===== config.mk =====
export PLATFORM = ihp-sg13g2
export DESIGN_NAME = ofs_plat_host_chan_intr_engine
export DESIGN_NICKNAME = d
export VERILOG_FILES = /design/src/rtl/ofs_plat_host_chan_intr_engine.sv
export SDC_FILE = /design/constraint.sdc
export NUM_CORES = 1
export LEC_CHECK = 0
export ABC_AREA = 1
export CAP_MARGIN = 20
export CORE_UTILIZATION = 42
export CTS_BUF_LIST = sg13g2_buf_8 sg13g2_buf_16
export DETAILED_ROUTE_END_ITERATION = 10
export DONT_BUFFER_PORTS = 1
export HOLD_SLACK_MARGIN = 0.08
export SYNTH_ARGS = -nofsm -noshare
export SYNTH_HDL_FRONTEND = slang
export SYNTH_SLANG_ARGS = --single-unit

===== constraint.sdc =====
create_clock -name clk -period 3.4 [get_ports clk]
set_clock_uncertainty 0.05 [all_clocks]
set_input_delay 0.68 -clock clk [delete_from_list [all_inputs] [get_ports clk]]
set_output_delay 0.68 -clock clk [all_outputs]
set_load 0.005 [all_outputs]

===== src/rtl/ofs_plat_host_chan_intr_engine.sv =====
`default_nettype none
// ============================================================================
// Module   : ofs_plat_host_chan_intr_engine
// Purpose  : Multi-vector interrupt request engine. CSR writes raise vectors
//            into a pending set. Pending vectors are issued one at a time,
//            selected round-robin, on a valid/ready request port. Host
//            responses retire them from the outstanding set.
// Optional : `define OFS_PLAT_HOST_CHAN_INTR_TIMEOUT_EN to build the
//            outstanding-request watchdog. Without it err_timeout is tied 0.
// Ports    : clk, reset                  - clock, synchronous active-high reset
//            trig_valid, trig_mask       - CSR trigger strobe and vector mask
//            status_clr                  - clears counters and sticky flags
//            intr_req_valid/ready/id     - request handshake to host channel
//            intr_rsp_valid/id           - response strobe from host channel
//            pending, outstanding        - per-vector state
//            rsp_count, coalesce_count   - retired responses, merged triggers
//            err_unexpected_rsp          - sticky bad-response flag
//            err_timeout                 - sticky watchdog flag
// Revision : 1.0 - initial release
// ============================================================================
module ofs_plat_host_chan_intr_engine #(
  parameter int NUM_INTR_IDS    = 4,
  parameter int MAX_OUTSTANDING = 4,
  parameter int COUNT_WIDTH     = 32,
  parameter int TIMEOUT_CYCLES  = 65535,
  localparam int IDW = (NUM_INTR_IDS > 1) ? $clog2(NUM_INTR_IDS) : 1
) (
  input  logic                    clk,
  input  logic                    reset,
  input  logic                    trig_valid,
  input  logic [NUM_INTR_IDS-1:0] trig_mask,
  input  logic                    status_clr,
  output logic                    intr_req_valid,
  input  logic                    intr_req_ready,
  output logic [IDW-1:0]          intr_req_id,
  input  logic                    intr_rsp_valid,
  input  logic [IDW-1:0]          intr_rsp_id,
  output logic [NUM_INTR_IDS-1:0] pending,
  output logic [NUM_INTR_IDS-1:0] outstanding,
  output logic [COUNT_WIDTH-1:0]  rsp_count,
  output logic [COUNT_WIDTH-1:0]  coalesce_count,
  output logic                    err_unexpected_rsp,
  output logic                    err_timeout
);

  localparam int             OCW         = $clog2(NUM_INTR_IDS + 1);
  localparam logic [IDW:0]   NUM_IDS_EXT = (IDW + 1)'(NUM_INTR_IDS);
  localparam logic [IDW-1:0] LAST_ID     = IDW'(NUM_INTR_IDS - 1);
  localparam logic [OCW-1:0] MAX_OUT_C   = OCW'(MAX_OUTSTANDING);

  if (NUM_INTR_IDS < 1 || NUM_INTR_IDS > 64 || MAX_OUTSTANDING < 1 ||
      MAX_OUTSTANDING > NUM_INTR_IDS || COUNT_WIDTH < 1 || TIMEOUT_CYCLES < 1)
  begin : g_bad_params
    $error("ofs_plat_host_chan_intr_engine: parameter out of range");
  end

  typedef enum logic [0:0] {
    ST_IDLE = 1'b0,
    ST_REQ  = 1'b1
  } state_t;

  state_t                  state_q;
  logic                    req_valid_q;
  logic [IDW-1:0]          req_id_q;
  logic [IDW-1:0]          rr_q;

  logic [NUM_INTR_IDS-1:0] pending_q,     pending_d;
  logic [NUM_INTR_IDS-1:0] outstanding_q, outstanding_d;
  logic [OCW-1:0]          out_cnt_q,     out_cnt_d;
  logic [COUNT_WIDTH-1:0]  rsp_count_q,   rsp_count_d;
  logic [COUNT_WIDTH-1:0]  coal_count_q,  coal_count_d;
  logic                    err_rsp_q,     err_rsp_d;

  logic                    hs;
  logic [NUM_INTR_IDS-1:0] hs_oh;
  logic [NUM_INTR_IDS-1:0] rsp_oh;
  logic                    rsp_in_range;
  logic                    rsp_ok;
  logic                    rsp_bad;
  logic                    coalesce;
  logic [NUM_INTR_IDS-1:0] eligible;
  logic                    issue_gate;
  logic                    sel_found;
  logic [IDW-1:0]          sel_id;
  logic [IDW:0]            cand;

  // Ids at or beyond NUM_INTR_IDS shift out of the vector and yield zero.
  function automatic logic [NUM_INTR_IDS-1:0] id_onehot(input logic [IDW-1:0] id);
    return NUM_INTR_IDS'(1) << id;
  endfunction

  assign hs           = req_valid_q & intr_req_ready;
  assign hs_oh        = hs ? id_onehot(req_id_q) : '0;
  assign rsp_oh       = id_onehot(intr_rsp_id);
  assign rsp_in_range = ({1'b0, intr_rsp_id} < NUM_IDS_EXT);
  // A handshaking id is not yet outstanding, so a response to it lands here
  // as unexpected rather than racing the set.
  assign rsp_ok       = intr_rsp_valid & rsp_in_range & (|(outstanding_q & rsp_oh));
  assign rsp_bad      = intr_rsp_valid & ~rsp_ok;
  assign coalesce     = trig_valid & (|(trig_mask & pending_q));
  assign eligible     = pending_q & ~outstanding_q;
  assign issue_gate   = (out_cnt_q < MAX_OUT_C);

  // Round-robin pick: first eligible id at or after rr_q, wrapping at
  // NUM_INTR_IDS (which need not be a power of two).
  always_comb begin
    sel_found = 1'b0;
    sel_id    = '0;
    cand      = '0;
    for (int i = 0; i < NUM_INTR_IDS; i++) begin
      cand = {1'b0, rr_q} + (IDW + 1)'(i);
      if (cand >= NUM_IDS_EXT) begin
        cand = cand - NUM_IDS_EXT;
      end
      if (!sel_found && (|(eligible & id_onehot(cand[IDW-1:0])))) begin
        sel_found = 1'b1;
        sel_id    = cand[IDW-1:0];
      end
    end
  end

  // Request FSM. The request registers in IDLE and is held through REQ, so a
  // new trigger on the same vector never disturbs a request already offered.
  always_ff @(posedge clk) begin
    if (reset) begin
      state_q     <= ST_IDLE;
      req_valid_q <= 1'b0;
      req_id_q    <= '0;
      rr_q        <= '0;
    end else begin
      case (state_q)
        ST_IDLE: begin
          if (sel_found && issue_gate) begin
            req_id_q    <= sel_id;
            req_valid_q <= 1'b1;
            state_q     <= ST_REQ;
          end
        end
        ST_REQ: begin
          if (intr_req_ready) begin
            req_valid_q <= 1'b0;
            rr_q        <= (req_id_q == LAST_ID) ? '0 : req_id_q + IDW'(1);
            state_q     <= ST_IDLE;
          end
        end
        default: begin
          req_valid_q <= 1'b0;
          state_q     <= ST_IDLE;
        end
      endcase
    end
  end

  always_comb begin
    // Trigger is applied after the handshake clear so a same-cycle re-trigger
    // leaves the vector pending for a later re-issue.
    pending_d     = (pending_q & ~hs_oh) | (trig_valid ? trig_mask : '0);
    outstanding_d = (outstanding_q & ~(rsp_ok ? rsp_oh : '0)) | hs_oh;

    out_cnt_d = out_cnt_q;
    if (hs && !rsp_ok) begin
      out_cnt_d = out_cnt_q + OCW'(1);
    end else if (!hs && rsp_ok) begin
      out_cnt_d = out_cnt_q - OCW'(1);
    end

    rsp_count_d  = status_clr ? '0 : rsp_count_q  + COUNT_WIDTH'(rsp_ok);
    coal_count_d = status_clr ? '0 : coal_count_q + COUNT_WIDTH'(coalesce);
    err_rsp_d    = status_clr ? 1'b0 : (err_rsp_q | rsp_bad);
  end

  always_ff @(posedge clk) begin
    if (reset) begin
      pending_q     <= '0;
      outstanding_q <= '0;
      out_cnt_q     <= '0;
      rsp_count_q   <= '0;
      coal_count_q  <= '0;
      err_rsp_q     <= 1'b0;
    end else begin
      pending_q     <= pending_d;
      outstanding_q <= outstanding_d;
      out_cnt_q     <= out_cnt_d;
      rsp_count_q   <= rsp_count_d;
      coal_count_q  <= coal_count_d;
      err_rsp_q     <= err_rsp_d;
    end
  end

`ifdef OFS_PLAT_HOST_CHAN_INTR_TIMEOUT_EN
  localparam int            TW        = $clog2(TIMEOUT_CYCLES + 1);
  localparam logic [TW-1:0] TIMEOUT_C = TW'(TIMEOUT_CYCLES);

  logic [TW-1:0] wd_q;
  logic          err_to_q;

  // Watchdog restarts whenever the engine is quiet or a response retires,
  // and saturates at the limit so the sticky flag keeps re-asserting.
  always_ff @(posedge clk) begin
    if (reset) begin
      wd_q     <= '0;
      err_to_q <= 1'b0;
    end else begin
      if ((outstanding_q == '0) || rsp_ok) begin
        wd_q <= '0;
      end else if (wd_q != TIMEOUT_C) begin
        wd_q <= wd_q + TW'(1);
      end

      if (status_clr) begin
        err_to_q <= 1'b0;
      end else if (wd_q == TIMEOUT_C) begin
        err_to_q <= 1'b1;
      end
    end
  end

  assign err_timeout = err_to_q;
`else
  assign err_timeout = 1'b0;
`endif

  assign intr_req_valid     = req_valid_q;
  assign intr_req_id        = req_id_q;
  assign pending            = pending_q;
  assign outstanding        = outstanding_q;
  assign rsp_count          = rsp_count_q;
  assign coalesce_count     = coal_count_q;
  assign err_unexpected_rsp = err_rsp_q;

endmodule
`default_nettype wire


### After elaboration in Yosys (flattened, before gate mapping)

Cells that the tools add are included.

| cells by class | value |
|---|---|
| multiplexer cells | 24 |
| bitwise operators | 21 |
| reduce and logical (&&, ||, !) cells | 22 |
| add/subtract/negate cells | 12 |
| order comparisons | 5 |
| shift operators | 6 |
| equality and inequality tests | 3 |

Operators by type and width:

| cell | count |
|---|---|
| 32-bit by 1-bit adder with 32-bit output | 2 |
| 4-bit AND | 9 |
| 4-bit OR reduction | 6 |
| 1-bit by 2-bit << shifter with 4-bit output, first input constant | 6 |
| 2-bit 2-to-1 mux | 9 |
| 4-bit 2-to-1 mux | 3 |
| 4-bit inverter | 3 |
| 3-bit >= comparator, second input constant | 3 |
| 1-bit 2-to-1 mux | 8 |
| 4-bit OR | 2 |
| 2-bit by 1-bit subtractor with 2-bit output, second input constant | 4 |
| 2-bit by 2-bit adder with 3-bit output, second input constant | 2 |
| 1-bit logical AND | 6 |
| 3-bit 2-to-1 mux | 2 |
| 2-bit AND reduction | 3 |
| 1-bit zero test | 5 |
| 1-bit AND | 4 |
| 2-bit != test, second input constant | 2 |
| 1-bit one-hot mux with 2 select lines | 2 |
| 2-bit by 1-bit adder with 3-bit output, second input constant | 1 |
| 3-bit by 1-bit adder with 3-bit output, second input constant | 1 |
| 2-bit by 3-bit >= comparator with 1-bit output, second input constant | 1 |
| 3-bit less-than comparator, second input constant | 1 |
| 3-bit by 1-bit subtractor with 3-bit output, second input constant | 1 |
| 6 further kinds | 7 |

| storage, ports and cells | value |
|---|---|
| input bits | 12 |
| bits in registers | 82 |

### Logic depth before layout (Yosys ltp)

Gate-level depths: netlist of run 1.

| logic depth | value |
|---|---|
| depth in word-level cells | 18 |
| gate-level depth with buffers | 17 |
| depth with buffers taken out | 17 |

### Worst setup path before layout of run 1

Ideal clock, no wire load.

| timing | value |
|---|---|
| kind | input to register |
| from | in intr_rsp_id[0] |
| to | reg rsp_count_q[30] (netlist: rsp_count[30]) |
| cell stages on the path | 17 |
| buffers on the path | 0 |
| arrival time | 2.573 ns |
| path slack | 0.659 ns |
| cells stage by stage | inv_1 -> nand2_2 -> o21ai_1 -> nor2_2 -> nor3_2 -> nand4_1 -> nor3_2 -> nand4_1 -> nor3_2 -> nand4_1 -> nor3_2 -> nand4_1 -> nor3_2 -> nand2_2 -> nor2_2 -> nor2_1 -> nor2_2 |

| between the ends | value |
|---|---|
| longest elaborated chain between the ends | 5 |

RTL lines:

| item | RTL line | source |
|---|---|---|
| from (decl) | 37 | `input logic [IDW-1:0] intr_rsp_id,` |
| 1-bit by 2-bit << shifter with 4-bit output | 89 | `return NUM_INTR_IDS'(1) << id;` |
| 4-bit AND | 98 | `assign rsp_ok = intr_rsp_valid & rsp_in_range & (\|(outstanding_q & rsp_oh));` |
| 4-bit OR reduction | 98 |  |
| 1-bit AND | 98 |  |
| 32-bit by 1-bit adder with 32-bit output | 167 | `rsp_count_d = status_clr ? '0 : rsp_count_q + COUNT_WIDTH'(rsp_ok);` |
| to (signal assigned) | 184 | `rsp_count_q <= rsp_count_d;` |
| to (decl) | 70 | `logic [COUNT_WIDTH-1:0] rsp_count_q, rsp_count_d;` |

Every way passes these cells.
A chain may end at the register's enable or synchronous reset.

### Worst setup path after layout of run 1

| timing | value |
|---|---|
| from | in intr_rsp_id[1] |
| to | reg rsp_count_q[29] (netlist: rsp_count[29]) |

Same word-level chain as after synthesis.

==> impl_metrics.tcl, run 1 <==
set metrics [dict create \
    post_drt_via_cell_ratio 5.45 \
    h-tree-depth 4 \
    total_power_mw 2.50 \
    post-place-ws_ns 0.191 \
    avgSynthCellArea_um2 14.7 \
    num_rows 34 \
    max-vdd-ir-drop_v 0.00327 \
    clk-insertion-delay-late_ns 0.29 \
    die_w_um 168 \
    place_area_um2 7970 \
    finalWeightedCongestion 0.522 \
    setup_slack_ns 0.450 \
    seq_area_frac_synth_pct 54.4 \
    timing.fmax_mhz 339 \
    violations "fanout limit" \
    rsz0062_at_grt "false" \
    die-height_um 168 \
    rrSetupSlack_ns 0.64 \
    design_area_um2 8790 \
    worst-path-max-fanout 5 \
    r2r-end "rsp_count[29]$_SDFF_PP0_" \
    cts_tree "done" \
    vias 3339 \
    start_util_pct 43.5 \
    end_kind "flop" \
    max_slew_margin_pct 82.9 \
    syn_to_final_growth_pct 19.0 \
    fin_crit_sh_pct 86.8 \
    hold_path.class "reg2reg" \
    cts_resized 0 \
    crit_arrival_ns 3.06 \
    grt_pass1_wl_um 20900 \
    nNetsFinal 613 \
    final-hold-violation-count 0 \
    clkTransAtPathRegs_ns 0.03 \
    ios 89 \
    dpl.hpwl_um 10600 \
    routed_wirelength_um 13200 \
    synth_seq_cells 82 \
    drive_gt1_share_pct 5.38 \
    cts_buffer_depth 2 \
    tap_cells 0 \
    drv_fanout 1 \
    cts-root-buf "buf_8" \
    clock_sinks 82 \
    die_area_um2 28100 \
    layout.cells.most_common "nor2_1" \
    cp-start-kind "primary input" \
    drtPass1Iterations 4 \
    layout_common_cells "nor2_1 (100), inv_1 (99), dfrbpq_1 (82), tiehi (82), nor3_1 (58)" \
    setup-tns-final_ns 0 \
    ys.warnings.count 1 \
    worst_r2r_path_depth 16 \
    cts_setup_buffers 0 \
    grt_usage_pct 6.57 \
    drtAntennaViolNets 0 \
    grt_pass1_vias 3226 \
    setup_viol 0 \
    period_minus_slack_ns 2.95 \
    leakagePower_nw 551 \
    worstPathRequired_ns 3.52 \
    synth-main-ff-cell "dfrbpq_1" \
    drc_errors 0 \
    r2r_start "outstanding[1]$_SDFF_PP0_" \
    tightest_slew_ns 0.428 \
    io_buffers 0 \
    status "complete, but fails checks" \
    synthesis.area_um2 7390 \
    cts_hold_buf 0 \
    powerDensity_nw_per_um2 284 \
    antenna_cells 0 \
    cp-startpoint "intr_rsp_id[1]" \
    drtIter0Drc 191 \
    globalRouteOverflowTotal 0 \
    finalMaxSlewViolations 0 \
    grt_max_degree 17 \
    yosysUniqueCellTypes 24 \
    syn_inst 501 \
    coreArea_um2 17000 \
    endpoint "rsp_count[29]$_SDFF_PP0_" \
    critPathKind "in2reg" \
    cap_viol_max_count 0 \
    numCtsBuffers 17 \
    antenna_found_initial 0 \
    wl_per_cell_um 21.5 \
]
-- logic make-up after synthesis --
family                    Yosys count  share of synthesized area (%)
AOI/OAI and AO/OA                  48                           6.46
and+or+nand+nor                   274                           31.5
DFF                                82                           54.4
xor gates and xnor gates            1                          0.197
buffers and inverters              94                           7.25
other                               2                          0.197
-- metal layers --
| layer | vias to the layer above | global-route usage, % | wire length [um] |
|---|---|---|---|
| Metal1 | 1796 | - | - |
| Metal2 | 1462 | 16.9 | 7120 |
| Metal3 | 81 | 10.2 | 5730 |
| Metal4 | 0 | 0 | 346 |
| Metal5 | - | 0 | 0 |
-- final cells by class --
| cell class | instances | area (um^2) |
|---|---|---|
| Inverter | 85 | 463 |
| Clock buffer | 17 | 749 |
| Fill cell | 953 | 8170 |
| Timing Repair Buffer | 9 | 65.3 |
| Clock inverter | 14 | 76.2 |
| Tie cell | 83 | 602 |
| Sequential cell | 82 | 4020 |
| Multi-Input combinational cell | 323 | 2820 |
-- per-stage QoR --
stage	hold slack [ns]	instances	utilization [%]
6_report	0.256	613	51.8
5_1_grt	0.278	613	51.8
4_1_cts	0.262	613	51.8
3_5_place_dp	0.253	582	47.0
3_3_place_gp	0.251	582	47.0
2_1_floorplan	0.219	582	-
-- cell usage after synthesis (all sizes together), types with 7 or more instances --
master  instances  area share (%)
dfrbpq         82              54
nor2          103              10
nor3           69             9.6
nor2b          11             1.4
a22oi           7             1.0
buf             9            0.98
inv            85             6.3
nand3          10             1.2
nand2          56             5.6
nand4          10             1.5
a21oi          18             2.2
o21ai          17             2.1
-- critical path: stages --
cell and delay (ns):
nor2_1 0.09, nand2_1 0.07, o21ai_1 0.06, nor2_2 0.09
nor3_2 0.13, nand4_1 0.21, nor3_2 0.19, nand4_1 0.24
nor3_2 0.18, nand4_1 0.22, nor3_2 0.20, nand4_1 0.24
nor3_2 0.21, nand2_2 0.11, nand2_1 0.05, nand2_1 0.05
nor2_1 0.06
-- sequential cells by signal, indices dropped and copies added (netlist names) --
signal	cells
state_q	1
pending	4
out_cnt_q	3
intr_req_id	2
outstanding	4
err_unexpected_rsp	1
rsp_count	32
intr_req_valid	1
coalesce_count	32
rr_q	2
-- where the power goes --
part	switching (mW)	internal, mW
clock	0.324	0.715
combinational	0.0721	0.0317
sequential	0.0166	1.34
total	0.413	2.09
-- how the worst min path moves through the flow --
stage	cells after the start	endpoint	start	slack, ns
floorplan	2	err_unexpected_rsp$_SDFF_PP0_	err_unexpected_rsp$_SDFF_PP0_	0.22
global placement	2	out_cnt_q[1]$_SDFFE_PP0P_	out_cnt_q[1]$_SDFFE_PP0P_	0.25
detailed placement	2	out_cnt_q[1]$_SDFFE_PP0P_	out_cnt_q[1]$_SDFFE_PP0P_	0.25
CTS	2	out_cnt_q[1]$_SDFFE_PP0P_	out_cnt_q[1]$_SDFFE_PP0P_	0.26
global route	2	out_cnt_q[1]$_SDFFE_PP0P_	out_cnt_q[1]$_SDFFE_PP0P_	0.28
finish	2	coalesce_count[30]$_SDFF_PP0_	coalesce_count[30]$_SDFF_PP0_	0.26
Power figures use the tool's default switching activity.
==> run 2: changes to the inputs <==
==> constraint.sdc (replaced) <==
create_clock -name clk -period 3.1 [get_ports clk]
set_clock_uncertainty 0.05 [all_clocks]
set_input_delay 0.62 -clock clk [delete_from_list [all_inputs] [get_ports clk]]
set_output_delay 0.62 -clock clk [all_outputs]
set_load 0.005 [all_outputs]
==> run 2 against run 1 <==
Against the previous run:
- the flow still finishes with violations (fanout limit)
- combinational power up 9.6%
- setup slack worse by 0.019 ns
- critical path depth unchanged
- total power up 9.7%
- flip-flop and latch count unchanged
- clock power up 9.6%
- clock-buffer cell count unchanged
- global-route usage about the same
- first-iteration DRC count down 29%
- sequential power up 9.6%
- critical path type unchanged
- critical endpoint is now coalesce_count[29]$_SDFF_PP0_
- largest cell class unchanged
- largest power group unchanged
==> impl_metrics.tcl, run 2 (synthesized netlist as in run 1, its figures left out) <==
set metrics [dict create \
    crit_arrival_ns 2.79 \
    wl_per_cell_um 21.4 \
    grt_usage_pct 6.62 \
    hold_path.class "reg2reg" \
    start_util_pct 43.5 \
    finalMaxSlewViolations 0 \
    dpl.hpwl_um 10500 \
    die-height_um 168 \
    grt_max_degree 17 \
    globalRouteOverflowTotal 0 \
    syn_to_final_growth_pct 19.5 \
    cap_viol_max_count 0 \
    cts_setup_buffers 0 \
    grt_pass1_vias 3247 \
    p_clk_share_pct 41.6 \
    cp-start-kind "primary input" \
    pwr-share-seq_pct 54.2 \
    vias 3297 \
    antenna_found_initial 0 \
    fin_crit_sh_pct 86.1 \
    numCtsBuffers 17 \
    cts_tree "done" \
    crit_chain "nand2_1 -> nand2_1 -> nor2_1 -> nor3_2 -> nand4_1 -> nor3_2 -> nand4_1 -> nor3_2 -> nand3_1 -> nor3_2 -> nand3_1 -> nor3_2 -> nand3_1 -> nor3_2 -> nand2_1 -> nand2b_1 -> nor2b_1" \
    end_kind "flop" \
    powerDensity_nw_per_um2 311 \
    crit_top_cell "nor3_2" \
    antenna_cells 0 \
    slowest_delay_ns 0.22 \
    layout.cells.most_common "nor2_1" \
    comb_power_share_pct 4.1 \
    setup-tns-final_ns 0 \
    nNetsFinal 617 \
    clock_sinks 82 \
    period_minus_slack_ns 2.67 \
    critPathKind "in2reg" \
    finalWeightedCongestion 0.499 \
    die_w_um 168 \
    die_area_um2 28100 \
    clk-insertion-delay-late_ns 0.29 \
    drc_errors 0 \
    drtPass1Iterations 4 \
    routed_wirelength_um 13200 \
    grt_pass1_wl_um 21000 \
    swShare_pct 16.5 \
    drtIter0Drc 135 \
    timing.fmax_mhz 375 \
    num_rows 34 \
    worstPathRequired_ns 3.22 \
    total_power_mw 2.74 \
    io_buffers 0 \
    tightest_slew_ns 0.362 \
    drv_fanout 1 \
    final-hold-violation-count 0 \
    drive_gt1_share_pct 5.51 \
    cpMaxStageDelayCell "nand4_1" \
    post_drt_via_cell_ratio 5.34 \
    cts-root-buf "buf_8" \
    layout_common_cells "nor2_1 (100), inv_1 (99), dfrbpq_1 (82), tiehi (82), nor3_1 (57)" \
    status "complete, but fails checks" \
    leakagePower_nw 543 \
    worst_path_dominant_cell_family "simple AND/OR/NAND/NOR gates" \
    rsz0062_at_grt "false" \
    violations "fanout limit" \
    ios 89 \
    worst-path-max-fanout 5 \
    max-vdd-ir-drop_v 0.0173 \
    drtAntennaViolNets 0 \
    critical_path_buf_inv_count 0 \
    cts_buffer_depth 2 \
    coreArea_um2 17000 \
    internal_power_mw 2.29 \
    h-tree-depth 4 \
    tap_cells 0 \
    max_slew_margin_pct 85.6 \
    clkTransAtPathRegs_ns 0.03 \
    setup_viol 0 \
    switchingPower_uw 454 \
]
## run 2: changes by cell type in the layout (fill, tap and decap cells not counted), sizes merged
cell and change:
buf +4
## run 2: path summary, 6_finish.rpt
kind	start	endpoint	slack [ns]	cells past startpoint
setup / recovery	trig_mask[2]	coalesce_count[29]$_SDFF_PP0_	0.43	17
hold reg to reg	state_q$_SDFF_PP0_	state_q$_SDFF_PP0_	0.26	2
setup reg to reg	pending[0]$_SDFF_PP0_	coalesce_count[29]$_SDFF_PP0_	0.50	17
hold / removal	state_q$_SDFF_PP0_	state_q$_SDFF_PP0_	0.26	2
## run 2: worst reg2reg max path: stages (launching register included)
cell and delay [ns]:
dfrbpq_1 0.23, nand2_1 0.07, nand2_1 0.04, nor2_1 0.05
nor3_2 0.11, nand4_1 0.20, nor3_2 0.12, nand4_1 0.22
nor3_2 0.20, nand3_1 0.18, nor3_2 0.15, nand3_1 0.17
nor3_2 0.14, nand3_1 0.14, nor3_2 0.17, nand2_1 0.10
nand2b_1 0.05, nor2b_1 0.09
## run 2: timing repair
action | in CTS | in global routing
endpoints found under the hold margin | 0 | 0
gates resized for setup | 0 | 1
endpoints found under the setup margin | 0 | 1
hold buffers | 0 | 0
## run 2: metrics by stage
step	worst slack, ns	instance area, um^2	cells	hold WS, ns	util [%]
CTS	0.373	8820	617	0.262	52.0
global placement	0.138	8000	586	0.251	47.1
detailed placement	0.0629	8000	586	0.253	47.1
finish	0.432	8830	617	0.257	52.0
global route	0.0182	8830	617	0.276	52.0
floorplan	0.419	7970	582	0.219	-
## run 2: final cells by class
class	count	area, um^2
inverter	85	463
sequential	82	4020
timing repair buffer	13	94.3
tie	83	602
clock inverter	14	76.2
fill	978	8140
multi-input combinational	323	2830
clock buffer	17	749
## run 2: power groups by stage
stage               registers [mW]  logic, mW  clock network [mW]
floorplan                     1.49     0.0923                   0
global placement              1.50      0.109                   0
detailed placement            1.50      0.111                   0
CTS                           1.49      0.112                1.17
global route                  1.49      0.133                1.22
finish                        1.49      0.114                1.14
## run 2: routing by layer
metal	global-route usage [%]	vias up	share of wire [%]	wire, um
Metal3	10.4	40	44	5770
Metal1	-	1814	-	-
Metal2	16.8	1443	55	7230
Metal5	0	-	0	0
Metal4	0	0	1.3	169
==> run 3: changes to the inputs <==
==> constraint.sdc (replaced) <==
create_clock -name clk -period 3.1 [get_ports clk]
set_clock_uncertainty 0.05 [all_clocks]
set_input_delay 0.155 -clock clk [delete_from_list [all_inputs] [get_ports clk]]
set_output_delay 0.155 -clock clk [all_outputs]
set_load 0.005 [all_outputs]
==> run 3 against run 2 <==
Against the previous run:
- the flow still finishes with violations (fanout limit)
- worst hold slack got worse by 0.18 ns
- first-iteration DRC count rose by 19%
- critical endpoint is now rsp_count[30]$_SDFF_PP0_
- via count rose by 1.2%
- register-to-register slack got worse by 0.11 ns
- critical path type unchanged
- critical path depth rose by 1
==> impl_metrics.tcl, run 3 (synthesized netlist as in run 1, its figures left out) <==
set metrics [dict create \
    finalMaxSlewViolations 0 \
    critPathKind "in2reg" \
    hold_start "reset" \
    leakagePower_nw 534 \
    vias 3336 \
    die_w_um 168 \
    setup-tns-final_ns 0 \
    nNetsFinal 634 \
    drive_gt1_share_pct 5.68 \
    setup_slack_ns 0.319 \
    antenna_found_initial 0 \
    die-height_um 168 \
    die_area_um2 28100 \
    period_minus_slack_ns 2.78 \
    whs_path_depth 3 \
    powerDensity_nw_per_um2 303 \
    post-place-ws_ns 0.324 \
    antenna_cells 0 \
    tap_cells 0 \
    max_slew_margin_pct 84.7 \
    io_buffers 0 \
    syn_to_final_growth_pct 23.2 \
    fin_crit_sh_pct 89.7 \
    worst-path-max-fanout 5 \
    holdWs_ns 0.0773 \
    drtPass1Iterations 4 \
    grt_pass1_wl_um 21800 \
    multi_input_area_um2 2830 \
    drtAntennaViolNets 0 \
    numCtsBuffers 17 \
    start_util_pct 43.5 \
    r2r_start "pending[3]$_SDFF_PP0_" \
    coreArea_um2 17000 \
    r2r-end "coalesce_count[29]$_SDFF_PP0_" \
    dpl.hpwl_um 10600 \
    h-tree-depth 4 \
    finalWeightedCongestion 0.518 \
    wl_per_cell_um 21.6 \
    drtIter0Drc 160 \
    violations "fanout limit" \
    rsz0062_at_grt "false" \
    crit_arrival_ns 2.90 \
    routed_wirelength_um 13700 \
    worstPathRequired_ns 3.22 \
    cts_tree "done" \
    clkTransAtPathRegs_ns 0.03 \
    tightest_slew_ns 0.384 \
    whs_endpoint "coalesce_count[31]$_SDFF_PP0_" \
    layout_common_cells "nor2_1 (100), inv_1 (99), dfrbpq_1 (82), tiehi (82), nor3_1 (57)" \
    grt_pass1_vias 3365 \
    timing.fmax_mhz 360 \
    ff_latch_area_um2 4020 \
    end_kind "flop" \
    final-hold-violation-count 0 \
    cts_buffer_depth 2 \
    cts-root-buf "buf_8" \
    num_rows 34 \
    max-vdd-ir-drop_v 0.00250 \
    clock_sinks 82 \
    grt_max_degree 17 \
    worst_r2r_path_depth 18 \
    rrSetupSlack_ns 0.39 \
    globalRouteOverflowTotal 0 \
    fillers 962 \
    drc_errors 0 \
    drv_fanout 1 \
    hold_path.class "in2reg" \
    clk-insertion-delay-late_ns 0.29 \
    setup_viol 0 \
    status "complete, but fails checks" \
    cap_viol_max_count 0 \
    grt_usage_pct 6.88 \
    layout.cells.most_common "nor2_1" \
    cp-start-kind "primary input" \
    total_power_mw 2.76 \
    ios 89 \
    post_drt_via_cell_ratio 5.26 \
]
run 3: cell types whose count changed in the layout (fill, tap and decap cells not counted):
cell           delta
buf_2             +2
buf_1             -1
dlygate4sd3_1    +16
run 3: metal layers:
metal	routed length [um]	global-route usage [%]	vias up
Metal1	-	-	1844
Metal2	7520	17.3	1450
Metal3	5990	11.0	42
Metal4	153	0	0
Metal5	0	0	-
run 3: area by class of cell:
class | instances | area share [%]
clock inverters | 14 | 0.837
repair buffers | 30 | 4.03
flip-flops and latches | 82 | 44.1
multi-input cells | 323 | 31.1
inverters | 85 | 5.08
tie cells | 83 | 6.62
clock buffers | 17 | 8.23
run 3: worst max-delay path by stage:
stage / startpoint / to / slack [ns]
4_1_cts: pending[3]$_SDFF_PP0_ / coalesce_count[31]$_SDFF_PP0_ / 0.30
2_1_floorplan: outstanding[2]$_SDFF_PP0_ / rsp_count[30]$_SDFF_PP0_ / 0.88
3_3_place_gp: pending[3]$_SDFF_PP0_ / coalesce_count[31]$_SDFF_PP0_ / 0.39
3_5_place_dp: pending[3]$_SDFF_PP0_ / coalesce_count[31]$_SDFF_PP0_ / 0.32
5_1_grt: intr_rsp_id[0] / rsp_count[29]$_SDFF_PP0_ / 0.02
6_report: intr_rsp_id[0] / rsp_count[30]$_SDFF_PP0_ / 0.32
run 3: per-stage QoR:
step	std cells	utilization, %	instance area [um^2]
after detailed placement	582	47.0	7970
after global routing	634	53.6	9100
after CTS	629	53.4	9050
after floorplan	582	-	7970
final	634	53.6	9100
after global placement	582	47.0	7970
run 3: worst max-delay path, cell delays in order:
cell and delay [ns]:
dlygate4sd3_1 0.41, inv_1 0.08, nand2_2 0.07, o21ai_1 0.11
nor2_2 0.08, nor3_2 0.13, nand4_1 0.20, nor3_2 0.17
nand4_1 0.22, nor3_2 0.17, nand4_1 0.23, nor3_2 0.19
nand4_1 0.21, nor3_2 0.20, nand2_2 0.11, nor2_2 0.07
nor2_1 0.05, nor2_2 0.05
run 3: timing repair:
item / in CTS / in global routing
setup buffers: 0 / 3
hold endpoints to repair: 24 / 0
gates resized for setup: 0 / 1
hold buffers: 16 / 0
endpoints found under the setup margin: 0 / 2
run 3: power breakdown:
group	total (mW)	internal [mW]	switching, mW
combinational	0.134	0.0480	0.0855
clock	1.14	0.785	0.350
sequential	1.49	1.47	0.0173
